--- src/rtl/button_debounce_pkg.sv ---
// Shared types and constants for the button debouncer.
//   state_e     : per-channel debounce FSM state (2-bit)
//   SYNC_STAGES : depth of the metastability synchroniser chain
package button_debounce_pkg;

    localparam int unsigned SYNC_STAGES = 2;

    typedef enum logic [1:0] {
        ST_RELEASED    = 2'd0,
        ST_PRESS_CHK   = 2'd1,
        ST_PRESSED     = 2'd2,
        ST_RELEASE_CHK = 2'd3
    } state_e;

endpackage : button_debounce_pkg

--- src/rtl/button_debounce_chan.sv ---
// One debounce channel: 2-flop synchroniser, debounce FSM with stability
// counter, registered level and press/release pulses, optional long-press.
// Optional feature macro: BUTTON_DEBOUNCE_LONG_PRESS_EN (adds hold counter).
// Ports:
//   clk, rst_n  : clock, asynchronous active-low reset
//   raw_i       : raw pin, already polarity-corrected (1 = pressed)
//   level_o     : debounced level
//   press_o     : 1-cycle pulse on accepted press
//   release_o   : 1-cycle pulse on accepted release
//   long_o      : 1-cycle long-press pulse (0 without the feature)
module button_debounce_chan
    import button_debounce_pkg::*;
#(
    parameter int unsigned DEBOUNCE_CYCLES = 1000000
`ifdef BUTTON_DEBOUNCE_LONG_PRESS_EN
    ,
    parameter int unsigned LONG_CYCLES     = 200000000
`endif
) (
    input  logic clk,
    input  logic rst_n,
    input  logic raw_i,
    output logic level_o,
    output logic press_o,
    output logic release_o,
    output logic long_o
);

    localparam int unsigned     CNT_W    = $clog2(DEBOUNCE_CYCLES);
    localparam logic [CNT_W-1:0] CNT_LAST = CNT_W'(DEBOUNCE_CYCLES - 1);

    logic [SYNC_STAGES-1:0] sync_q;
    logic                   sync_lvl;

    state_e            state_q, state_d;
    logic [CNT_W-1:0]  cnt_q, cnt_d;
    logic              level_q, level_d;
    logic              press_q, press_d;
    logic              release_q, release_d;

    // Synchroniser: shift raw pin through SYNC_STAGES flops.
    always_ff @(posedge clk or negedge rst_n) begin
        if (!rst_n) begin
            sync_q <= '0;
        end else begin
            sync_q <= {sync_q[SYNC_STAGES-2:0], raw_i};
        end
    end

    assign sync_lvl = sync_q[SYNC_STAGES-1];

    // Debounce FSM state and output registers.
    always_ff @(posedge clk or negedge rst_n) begin
        if (!rst_n) begin
            state_q   <= ST_RELEASED;
            cnt_q     <= '0;
            level_q   <= 1'b0;
            press_q   <= 1'b0;
            release_q <= 1'b0;
        end else begin
            state_q   <= state_d;
            cnt_q     <= cnt_d;
            level_q   <= level_d;
            press_q   <= press_d;
            release_q <= release_d;
        end
    end

    // Debounce FSM next state: a change is accepted only after the
    // synchronised level has held for DEBOUNCE_CYCLES counted cycles.
    always_comb begin
        state_d   = state_q;
        cnt_d     = cnt_q;
        level_d   = level_q;
        press_d   = 1'b0;
        release_d = 1'b0;
        case (state_q)
            ST_RELEASED: begin
                if (sync_lvl) begin
                    state_d = ST_PRESS_CHK;
                    cnt_d   = '0;
                end
            end
            ST_PRESS_CHK: begin
                if (!sync_lvl) begin
                    state_d = ST_RELEASED;
                    cnt_d   = '0;
                end else if (cnt_q == CNT_LAST) begin
                    state_d = ST_PRESSED;
                    cnt_d   = '0;
                    level_d = 1'b1;
                    press_d = 1'b1;
                end else begin
                    cnt_d = cnt_q + CNT_W'(1);
                end
            end
            ST_PRESSED: begin
                if (!sync_lvl) begin
                    state_d = ST_RELEASE_CHK;
                    cnt_d   = '0;
                end
            end
            ST_RELEASE_CHK: begin
                if (sync_lvl) begin
                    state_d = ST_PRESSED;
                    cnt_d   = '0;
                end else if (cnt_q == CNT_LAST) begin
                    state_d   = ST_RELEASED;
                    cnt_d     = '0;
                    level_d   = 1'b0;
                    release_d = 1'b1;
                end else begin
                    cnt_d = cnt_q + CNT_W'(1);
                end
            end
            default: begin
                state_d = ST_RELEASED;
                cnt_d   = '0;
            end
        endcase
    end

    assign level_o   = level_q;
    assign press_o   = press_q;
    assign release_o = release_q;

`ifdef BUTTON_DEBOUNCE_LONG_PRESS_EN
    localparam int unsigned       HOLD_W    = $clog2(LONG_CYCLES);
    localparam logic [HOLD_W-1:0] HOLD_LAST = HOLD_W'(LONG_CYCLES - 1);

    logic [HOLD_W-1:0] hold_q, hold_d;
    logic              long_done_q, long_done_d;
    logic              long_q, long_d;

    // Hold counter registers.
    always_ff @(posedge clk or negedge rst_n) begin
        if (!rst_n) begin
            hold_q      <= '0;
            long_done_q <= 1'b0;
            long_q      <= 1'b0;
        end else begin
            hold_q      <= hold_d;
            long_done_q <= long_done_d;
            long_q      <= long_d;
        end
    end

    // Count while the debounced level is high; saturate and fire once.
    always_comb begin
        hold_d      = hold_q;
        long_done_d = long_done_q;
        long_d      = 1'b0;
        if (!level_q) begin
            hold_d      = '0;
            long_done_d = 1'b0;
        end else if (hold_q != HOLD_LAST) begin
            hold_d = hold_q + HOLD_W'(1);
        end else if (!long_done_q) begin
            long_d      = 1'b1;
            long_done_d = 1'b1;
        end
    end

    assign long_o = long_q;
`else
    assign long_o = 1'b0;
`endif

endmodule : button_debounce_chan

--- src/rtl/button_debounce.sv ---
// Button input conditioning: optional polarity inversion, then NUM_BTN
// independent synchronise/debounce channels.
// Optional feature macro: BUTTON_DEBOUNCE_LONG_PRESS_EN (btn_long pulses;
// otherwise btn_long is tied 0).
// Ports:
//   clk, rst_n   : fabric clock, asynchronous active-low reset
//   button       : raw asynchronous pushbutton pins
//   btn_level    : debounced level per channel, 1 = pressed
//   btn_press    : 1-cycle pulse on accepted press
//   btn_release  : 1-cycle pulse on accepted release
//   btn_long     : 1-cycle long-press pulse
module button_debounce
    import button_debounce_pkg::*;
#(
    parameter int unsigned NUM_BTN         = 2,
    parameter int unsigned DEBOUNCE_CYCLES = 1000000,
    parameter bit          ACTIVE_LOW      = 1'b0,
    parameter int unsigned LONG_CYCLES     = 200000000
) (
    input  logic               clk,
    input  logic               rst_n,
    input  logic [NUM_BTN-1:0] button,
    output logic [NUM_BTN-1:0] btn_level,
    output logic [NUM_BTN-1:0] btn_press,
    output logic [NUM_BTN-1:0] btn_release,
    output logic [NUM_BTN-1:0] btn_long
);

    // Reject parameter sets the counters cannot represent.
    if (DEBOUNCE_CYCLES < 2 || LONG_CYCLES <= DEBOUNCE_CYCLES
        || SYNC_STAGES < 2) begin : g_bad_params
        $error("button_debounce: illegal DEBOUNCE_CYCLES/LONG_CYCLES");
    end

    logic [NUM_BTN-1:0] button_pol;

    // Normalise so that 1 always means pressed before synchronising.
    assign button_pol = ACTIVE_LOW ? ~button : button;

    for (genvar i = 0; i < NUM_BTN; i++) begin : g_chan
        button_debounce_chan #(
            .DEBOUNCE_CYCLES (DEBOUNCE_CYCLES)
`ifdef BUTTON_DEBOUNCE_LONG_PRESS_EN
            ,
            .LONG_CYCLES     (LONG_CYCLES)
`endif
        ) u_chan (
            .clk       (clk),
            .rst_n     (rst_n),
            .raw_i     (button_pol[i]),
            .level_o   (btn_level[i]),
            .press_o   (btn_press[i]),
            .release_o (btn_release[i]),
            .long_o    (btn_long[i])
        );
    end

endmodule : button_debounce
--- config.mk ---
export PLATFORM = asap7
export DESIGN_NAME = button_debounce
export DESIGN_NICKNAME = d
export VERILOG_FILES = /design/src/rtl/button_debounce_pkg.sv /design/src/rtl/button_debounce_chan.sv /design/src/rtl/button_debounce.sv
export SDC_FILE = /design/constraint.sdc
export NUM_CORES = 1
export LEC_CHECK = 0
export ABC_AREA = 1
export BUFFER_PORTS_ARGS = -buffer_cell BUFx2_ASAP7_75t_R
export CORE_UTILIZATION = 35
export CORNER = BC
export CTS_BUF_LIST = BUFx4_ASAP7_75t_R BUFx8_ASAP7_75t_R
export CTS_CLUSTER_DIAMETER = 15
export CTS_CLUSTER_SIZE = 25
export DETAILED_ROUTE_END_ITERATION = 12
export GPL_TIMING_DRIVEN = 0
export PLACE_DENSITY = 0.61
export SYNTH_ARGS = -nofsm -noshare
export SYNTH_HDL_FRONTEND = slang
export SYNTH_SLANG_ARGS = --single-unit
--- constraint.sdc ---
# times in ps, capacitances in fF
create_clock -name clk -period 214 [get_ports clk]
set_input_delay 42.8 -clock clk [delete_from_list [all_inputs] [get_ports clk]]
set_output_delay 42.8 -clock clk [all_outputs]
set_load 2 [all_outputs]
==> results of run 1 <==
[registers in the layout, indices dropped and copies added, names as in the netlist]
register,flops
g_chan.u_chan.cnt_q,40
g_chan.u_chan.level_o,2
g_chan.u_chan.press_o,2
g_chan.u_chan.release_o,2
g_chan.u_chan.state_q,4
g_chan.u_chan.sync_q,4
[per-stage QoR]
stage	cell area [µm²]	power, mW
2_1_floorplan	52.9	0.499
3_3_place_gp	56.1	0.530
3_5_place_dp	56.1	0.532
4_1_cts	57.0	0.726
5_1_grt	57.3	0.762
6_report	57.3	0.733
[routing by layer]
layer / part of all wire, % / GRT usage, %
M7: 0 / 0
M6: 0 / 0
M5: 1.6 / 1.17
M4: 4.3 / 1.36
M3: 53 / 11.3
M2: 41 / 10.9
[final cells by class]
class                   count  area share (%)
well taps                  88            4.48
clock buffers               5           0.891
tie cells                  56            4.28
clock inverters             3           0.407
plain buffers              14            2.19
inverters                  57            4.63
repair buffers             14            1.86
flip-flops and latches     54            35.8
multi-input cells         238            45.5
[timing repair]
action	CTS	global route
setup buffers	0	3
setup endpoints to repair	0	11
hold endpoints to repair	2	0
hold buffers	2	0
[logic make-up (layout without fill, tap and decap cells)]
logic type | Yosys count | count (layout) | synth area share (%)
buffers and inverters | 71 | 93 | 7.73
and+or+nand+nor | 171 | 171 | 34.7
xor gates and xnor gates | 19 | 19 | 6.03
DFF | 54 | 54 | 40.5
AOI/OAI and AO/OA | 48 | 48 | 10.9
other | 2 | 56 | 0.173
[worst max path at each step]
stage	to	slack, ps	cells after the start
after floorplan	g_chan[0].u_chan.cnt_q[14]	26	8
after global placement	g_chan[1].u_chan.cnt_q[15]	8	8
after detailed placement	g_chan[0].u_chan.cnt_q[15]	7	7
after CTS	g_chan[0].u_chan.cnt_q[18]	5	8
after global routing	g_chan[0].u_chan.cnt_q[18]	0.3	8
final	g_chan[0].u_chan.cnt_q[18]	8	8
[layout by cell type (no fill, tap or decap), drive strengths merged, types with 3 or more instances in the layout]
| cell | instances |
|---|---|
| AND2 | 8 |
| AND3 | 14 |
| AND4 | 6 |
| AO21 | 9 |
| AO22 | 8 |
| AOI21 | 8 |
| BUF | 33 |
| DFFASRHQN | 54 |
| INV | 60 |
| NAND2 | 57 |
| NAND3 | 13 |
| NOR2 | 59 |
| NOR3 | 7 |
| OA21 | 3 |
| OAI21 | 17 |
| OAI22 | 3 |
| OR2 | 3 |
| TIEHI | 54 |
| XNOR2 | 3 |
| XOR2 | 16 |
[power by group]
group	switching (mW)	internal [mW]	leakage, nW
Combinational	0.169	0.0853	20.1
Sequential	0.0236	0.261	5.51
Clock	0.130	0.0649	0.544
Total	0.322	0.411	26.1
==> flow_metrics.py, run 1 <==
metrics = {
    "status": {
        "status": "finished, final reports clean",
    },
    "synth": {
        "synth_cell_type_count": 33,
        "seq_area_frac_synth_pct": 40.5,
        "synth.largest_area_cell": "DFFASRHQNx1",
        "synth_flop_cell": "DFFASRHQNx1",
        "yosys-top-cells-count": "NOR2x1 (55), DFFASRHQNx1 (54), NAND2x1 (51)",
        "synth_top_area_share_pct": 40.5,
        "synthMostInstantiatedCell": "NOR2x1",
        "ys_top_cells_by_area": "DFFASRHQNx1 (41%), NOR2x1 (9.5%), NAND2x1 (8.8%), XOR2x2 (5.1%), INVx1 (4.3%)",
        "synth_area_um2": 50.5,
        "ys_seq_elements": 54,
        "syn_area_per_cell_um2": 0.138,
        "synth_cells": 365,
        "ys_async_sr_fraction_pct": 100,
        "ys_warn_count": 1,
    },
    "cells_and_area": {
        "multi_input_area_um2": 26.1,
        "syn2layout_area_growth_pct": 13.3,
        "utilization_pct": 40.2,
        "num-nets-final": 444,
        "regArea_um2": 20.5,
        "fill_cells": 713,
        "post_layout_nonfiller_instances": 529,
        "n_antenna_cell": 0,
        "drive_above_1_share_pct": 20.2,
    },
    "route": {
        "dr_wl_m4_um": 33,
        "drc": 0,
        "wl_um": 764,
        "drt_iter0_markers": 55,
        "ant_nets": 0,
        "vias": 3066,
        "wl_per_cell_um": 1.44,
        "dr.pass1.iters": 2,
        "drt-m2-wl_um": 311,
        "wl_m3_um": 406,
        "via_per_inst": 5.80,
    },
    "power": {
        "irDropWorstVdd_mv": 3.47,
        "leakagePower_nw": 26.1,
        "p_per_area_nw_per_um2": 12800,
    },
    "timing": {
        "slew_violations": 0,
        "setup_violations": 0,
        "hold_slack_ps": 5.17,
        "relSlewSlack_pct": 21.4,
        "finalCritPeriodShare_pct": 96.0,
        "max_freq_mhz": 4870,
        "fin_setup_tns_ps": 0,
        "finClkSkew_ps": 3.94,
        "grt_setup_unrepaired": "no",
        "worstMarginPinSlew_ps": 251,
        "min_period_ps": 206,
        "timing.final.ws_setup_ps": 8.46,
        "hold_violations": 0,
    },
    "die": {
        "start_util_pct": 35.5,
        "die_h_um": 14.0,
        "dieWidth_um": 14.0,
        "core-area_um2": 142,
        "rows": 44,
        "die_area_um2": 196,
        "io_pins": 12,
    },
    "setup_path": {
        "cp.arrival_ps": 238,
        "crit_type": "register to register",
        "worstPathCellList": "NOR2x1, AND3x4, NAND2x2, INVx2, AOI21x1, BUFx6f, NAND2x1, OAI21x1",
        "slowest_delay_ps": 56,
        "worst-path-max-fanout": 10,
        "reg2reg_from": "g_chan[0].u_chan.cnt_q[4]",
        "crit_required_ps": 246,
        "slowest_stage": "DFFASRHQNx1",
        "rrSetupSlack_ps": 8,
        "timing.rr.end": "g_chan[0].u_chan.cnt_q[18]",
        "path_buf_inv": 2,
        "rr_worst_depth": 8,
        "worst_setup_path_end_kind": "register",
        "startpoint_type": "register",
        "crit_start": "g_chan[0].u_chan.cnt_q[4]",
        "crit_family": "simple AND/OR/NAND/NOR gates",
    },
    "cts": {
        "numCtsBuffers": 5,
        "cts.sinks": 54,
        "cts_tree": "done",
        "path_clk_slew_ps": 24,
        "post_cts_resized": 0,
        "htree_levels": 2,
        "clk_latency_ps": 45,
        "cts-root-buf": "BUFx4",
        "clockBufferDepth": 2,
    },
    "global_routing": {
        "grt_pass1_wl_mm": 1.32,
        "grt_max_degree": 55,
        "first_global_vias": 2924,
        "gr-total-overflow": 0,
        "grtUsageTotal_pct": 5.13,
    },
    "hold_path": {
        "holdPathEnd": "g_chan[1].u_chan.sync_q[0]",
        "hp-class": "primary input to register",
        "whs_path_depth": 2,
        "worstHoldStart": "button[1]",
    },
    "place": {
        "pre_cts_slack_ps": 7.43,
        "io_buffers": 9,
        "dp_hpwl_um": 578,
        "place_congestion": 0.511,
        "dp_cells": 516,
    },
    "flow_run": {
        "cap_violations": 0,
    },
}
Note: power is estimated with default switching activity, not from simulation.
==> run 2, diff against run 1 <==
- PLACE_DENSITY: 0.61 -> unset
==> flow_metrics.py, run 2 (synthesis results as in run 1) <==
metrics = {
    "status": {
        "status": "finished, final reports clean",
    },
    "die": {
        "rows": 44,
        "io_pins": 12,
        "start_util_pct": 35.5,
        "dieWidth_um": 14.0,
        "core-area_um2": 142,
        "die_h_um": 14.0,
        "die_area_um2": 196,
    },
    "timing": {
        "setup_violations": 0,
        "relSlewSlack_pct": 44.3,
        "timing.final.ws_setup_ps": 8.06,
        "min_period_ps": 206,
        "slew_violations": 0,
        "finalCritPeriodShare_pct": 96.2,
        "worstMarginPinSlew_ps": 178,
        "hold_violations": 0,
        "max_freq_mhz": 4860,
        "finClkSkew_ps": 4.53,
    },
    "cts": {
        "cts_tree": "done",
        "numCtsBuffers": 5,
        "clk_latency_ps": 47,
        "cts-root-buf": "BUFx4",
        "clockBufferDepth": 2,
        "htree_levels": 2,
        "post_cts_resized": 0,
        "cts.sinks": 54,
        "path_clk_slew_ps": 25,
    },
    "power": {
        "irDropWorstVdd_mv": 4.70,
        "totalPowerFinal_mw": 0.746,
        "clkPwrFrac_pct": 26.4,
        "p_seq_share_pct": 38.3,
        "p_per_area_nw_per_um2": 13000,
        "leakagePower_nw": 26.3,
        "combinationalPowerShare_pct": 35.3,
        "p_sw_share_pct": 43.6,
        "p_int_mw": 0.420,
        "p_switching_mw": 0.326,
    },
    "cells_and_area": {
        "drive_above_1_share_pct": 20.7,
        "top_regs": "g_chan.u_chan.cnt_q (40), g_chan.u_chan.state_q (4), g_chan.u_chan.sync_q (4)",
        "final_common_cell": "NOR2x1",
        "layout_common_cells": "NOR2x1 (55), DFFASRHQNx1 (54), TIEHIx1 (54)",
        "n_antenna_cell": 0,
        "largest_register_ffs": 40,
        "utilization_pct": 40.4,
        "num-nets-final": 447,
        "final_area_um2": 57.5,
        "largest-register": "g_chan.u_chan.cnt_q",
        "syn2layout_area_growth_pct": 13.9,
        "post_layout_nonfiller_instances": 532,
    },
    "global_routing": {
        "grt_max_degree": 55,
        "gr-total-overflow": 0,
        "first_global_vias": 2898,
        "grtUsageTotal_pct": 5.17,
        "grt_pass1_wl_mm": 1.32,
    },
    "place": {
        "dp_cells": 516,
        "dp_hpwl_um": 586,
        "placed_area_um2": 56.1,
        "pre_cts_slack_ps": 6.87,
        "io_buffers": 9,
        "place_congestion": 0.512,
    },
    "route": {
        "dr.pass1.iters": 3,
        "via_per_inst": 5.70,
        "ant_nets": 0,
        "vias": 3030,
        "drc": 0,
        "wl_m3_um": 418,
        "drt_iter0_markers": 41,
        "wl_per_cell_um": 1.46,
        "wl_um": 777,
        "drt-m2-wl_um": 311,
        "dr_wl_m4_um": 34,
    },
    "setup_path": {
        "cp.arrival_ps": 238,
        "rr_worst_depth": 8,
        "startpoint_type": "register",
        "slowest_delay_ps": 57,
        "worst-path-max-fanout": 10,
        "path_depth": 8,
        "worst_setup_path_end_kind": "register",
        "worstPathCellList": "NOR2x2, AND3x4, NAND2x2, INVx2, AOI21x1, BUFx6f, NAND2x1, OAI21x1",
        "crit_type": "register to register",
        "path_buf_inv": 2,
        "crit_family": "simple AND/OR/NAND/NOR gates",
        "slowest_stage": "DFFASRHQNx1",
        "crit_required_ps": 246,
    },
    "hold_path": {
        "whs_path_depth": 2,
        "hp-class": "primary input to register",
    },
    "flow_run": {
        "cap_violations": 0,
    },
}
run 2: layer usage:
layer / vias to the layer above / GRT usage (%) / part of all wire (%)
M1: 1231 / - / -
M2: 1731 / 11.2 / 40
M3: 56 / 11.2 / 54
M4: 12 / 1.32 / 4.4
M5: 0 / 1.29 / 1.7
M6: 0 / 0 / 0
M7: - / 0 / 0
run 2: final timing paths:
check                      slack [ps]                          to                        from
hold reg to reg                    31  g_chan[0].u_chan.sync_q[1]  g_chan[0].u_chan.sync_q[0]
setup / recovery                    8  g_chan[0].u_chan.cnt_q[18]   g_chan[0].u_chan.cnt_q[0]
max in group asynchronous         149   g_chan[0].u_chan.cnt_q[0]                       rst_n
hold / removal                      4  g_chan[1].u_chan.sync_q[0]                   button[1]
setup reg to reg                    8  g_chan[0].u_chan.cnt_q[18]   g_chan[0].u_chan.cnt_q[0]
min in group asynchronous          28    g_chan[1].u_chan.press_o                       rst_n
run 2: power groups by stage:
stage                     sequential [mW]  combinational (mW)  clock (mW)
after detailed placement            0.296               0.236           0
after CTS                           0.288               0.237       0.202
after floorplan                     0.294               0.204           0
final                               0.286               0.263       0.197
after global placement              0.295               0.235           0
after global routing                0.287               0.277       0.211
run 2: area by class of cell:
class                   instances  area [µm²]
flip-flops and latches         54        20.5
clock buffers                   5       0.510
multi-input cells             238        26.1
fillers                       705        84.9
tie cells                      56        2.45
plain buffers                  14        1.25
repair buffers                 17        1.33
well taps                      88        2.57
clock inverters                 3       0.233
inverters                      57        2.65
run 2: metrics by stage:
| step | hold slack (ps) | setup TNS [ps] |
|---|---|---|
| after floorplan | 25.9 | 0 |
| after global placement | 30.9 | 0 |
| after detailed placement | 31.4 | 0 |
| after CTS | 4.38 | 0 |
| after global routing | 2.14 | -0.435 |
| final | 4.16 | 0 |
run 2: repair_timing:
item / 4_1_cts / 5_1_grt
setup buffers: 0 / 6
endpoints found under the hold margin: 2 / 0
hold buffers: 2 / 0
endpoints found under the setup margin: 0 / 14
==> run 3, diff against run 2 <==
- PLACE_DENSITY: unset -> 0.64
==> flow_metrics.py, run 3 (synthesis results as in run 1) <==
metrics = {
    "cts": {
        "cts.sinks": 54,
        "post_cts_resized": 0,
        "htree_levels": 2,
        "numCtsBuffers": 5,
        "cts-root-buf": "BUFx4",
        "clockBufferDepth": 2,
        "clk_latency_ps": 46,
        "cts_tree": "done",
        "path_clk_slew_ps": 23,
    },
    "route": {
        "via_per_inst": 5.75,
        "vias": 3055,
        "dr.pass1.iters": 2,
        "drt_iter0_markers": 43,
        "wl_per_cell_um": 1.47,
        "drc": 0,
        "wl_um": 783,
        "ant_nets": 0,
    },
    "place": {
        "place_congestion": 0.521,
        "pre_cts_slack_ps": 6.11,
        "placed_area_um2": 56.1,
        "dp_hpwl_um": 579,
        "io_buffers": 9,
    },
    "die": {
        "rows": 44,
        "core-area_um2": 142,
        "die_area_um2": 196,
        "start_util_pct": 35.5,
        "die_h_um": 14.0,
        "io_pins": 12,
        "dieWidth_um": 14.0,
    },
    "setup_path": {
        "crit_required_ps": 247,
        "timing.rr.end": "g_chan[1].u_chan.cnt_q[12]",
        "cp-endpoint": "g_chan[1].u_chan.cnt_q[12]",
        "cp.arrival_ps": 237,
        "slowest_delay_ps": 61,
        "reg2reg_from": "g_chan[1].u_chan.state_q[1]",
        "path_buf_inv": 2,
        "worst-path-max-fanout": 11,
        "crit_type": "register to register",
        "startpoint_type": "register",
        "rrSetupSlack_ps": 10,
        "path_depth": 7,
        "slowest_stage": "DFFASRHQNx1",
        "crit_family": "simple AND/OR/NAND/NOR gates",
        "crit_start": "g_chan[1].u_chan.state_q[1]",
        "worstPathCellList": "INVx2, NAND2x1, NAND3x1, BUFx6f, AND3x1, XOR2x2, NOR2x2",
        "worst_setup_path_end_kind": "register",
        "rr_worst_depth": 7,
    },
    "power": {
        "leakagePower_nw": 26.4,
        "irDropWorstVdd_mv": 3.50,
        "p_per_area_nw_per_um2": 12900,
    },
    "global_routing": {
        "grtUsageTotal_pct": 5.20,
        "grt_pass1_wl_mm": 1.33,
        "grt_max_degree": 55,
        "gr-total-overflow": 0,
        "first_global_vias": 2955,
    },
    "cells_and_area": {
        "final_common_cell": "NOR2x1",
        "drive_above_1_share_pct": 20.3,
        "largest-register": "g_chan.u_chan.cnt_q",
        "top_regs": "g_chan.u_chan.cnt_q (40), g_chan.u_chan.state_q (4), g_chan.u_chan.sync_q (4)",
        "n_antenna_cell": 0,
        "largest_register_ffs": 40,
        "fill_cells": 689,
        "final_area_um2": 57.4,
        "syn2layout_area_growth_pct": 13.7,
        "num-nets-final": 446,
        "layout_common_cells": "NOR2x1 (55), DFFASRHQNx1 (54), TIEHIx1 (54)",
    },
    "flow_run": {
        "cap_violations": 0,
    },
    "timing": {
        "finClkSkew_ps": 3.96,
        "slew_violations": 0,
        "max_freq_mhz": 4910,
        "min_period_ps": 204,
        "relSlewSlack_pct": 42.6,
        "fin_setup_tns_ps": 0,
        "timing.final.ws_setup_ps": 10.2,
        "finalCritPeriodShare_pct": 95.2,
        "worstMarginPinSlew_ps": 184,
        "grt_setup_unrepaired": "yes",
        "setup_violations": 0,
        "hold_violations": 0,
    },
    "hold_path": {
        "hp-class": "primary input to register",
    },
    "status": {
        "status": "finished, final reports clean",
    },
}
==> run 3: cell count changes in the layout (fill, tap and decap cells not counted), sizes merged <==
cell / delta
NAND2: +1
BUF: -2
==> run 3: worst reg2reg max path, stage delays in order, from the launching register on <==
cell and delay (ps):
DFFASRHQNx1 61, INVx2 13, NAND2x1 13, NAND3x1 25
BUFx6f 24, AND3x1 26, XOR2x2 25, NOR2x2 7
==> run 3: layout make-up <==
type                    instances  area (µm²)  share of cell area [%]
plain buffers                  14        1.25                    2.18
clock inverters                 3       0.233                   0.406
clock buffers                   5       0.510                   0.889
tie cells                      56        2.45                    4.27
repair buffers                 15        1.15                    2.01
inverters                      57        2.65                    4.62
multi-input cells             239        26.1                    45.5
well taps                      88        2.57                    4.47
flip-flops and latches         54        20.5                    35.6
==> run 3: repair_timing <==
item,in CTS,in global routing
setup buffers,0,4
hold buffers,2,0
endpoints found under the setup margin,0,20
hold endpoints to repair,2,0
==> run 3: layer usage <==
| metal | track usage, % | wire [µm] |
|---|---|---|
| M7 | 0 | 0 |
| M2 | 11.3 | 319 |
| M3 | 11.1 | 408 |
| M4 | 1.30 | 39 |
| M5 | 1.53 | 15 |
| M6 | 0 | 0 |
==> run 3: stage by stage <==
step	hold slack, ps	cells	power [mW]	util, %
finish	5.65	531	0.740	40.3
global route	2.78	531	0.772	40.3
CTS	4.39	526	0.727	40.0
detailed placement	31.3	516	0.533	39.4
global placement	30.9	516	0.530	39.4
floorplan	25.9	419	0.499	-
==> run 3: how the worst min path moves through the flow <==
stage	from	to	slack [ps]	cells after the start
after CTS	button[1]	g_chan[1].u_chan.sync_q[0]	4	2
after global placement	g_chan[1].u_chan.sync_q[0]	g_chan[1].u_chan.sync_q[1]	31	1
final	button[1]	g_chan[1].u_chan.sync_q[0]	6	2
after detailed placement	g_chan[1].u_chan.sync_q[0]	g_chan[1].u_chan.sync_q[1]	31	1
after floorplan	rst_n	g_chan[0].u_chan.cnt_q[0]	26	0
after global routing	button[1]	g_chan[1].u_chan.sync_q[0]	3	2
==> run 3: power breakdown <==
group          switching (mW)  internal (mW)
Clock                   0.128         0.0648
Combinational           0.173         0.0898
Sequential             0.0234          0.261
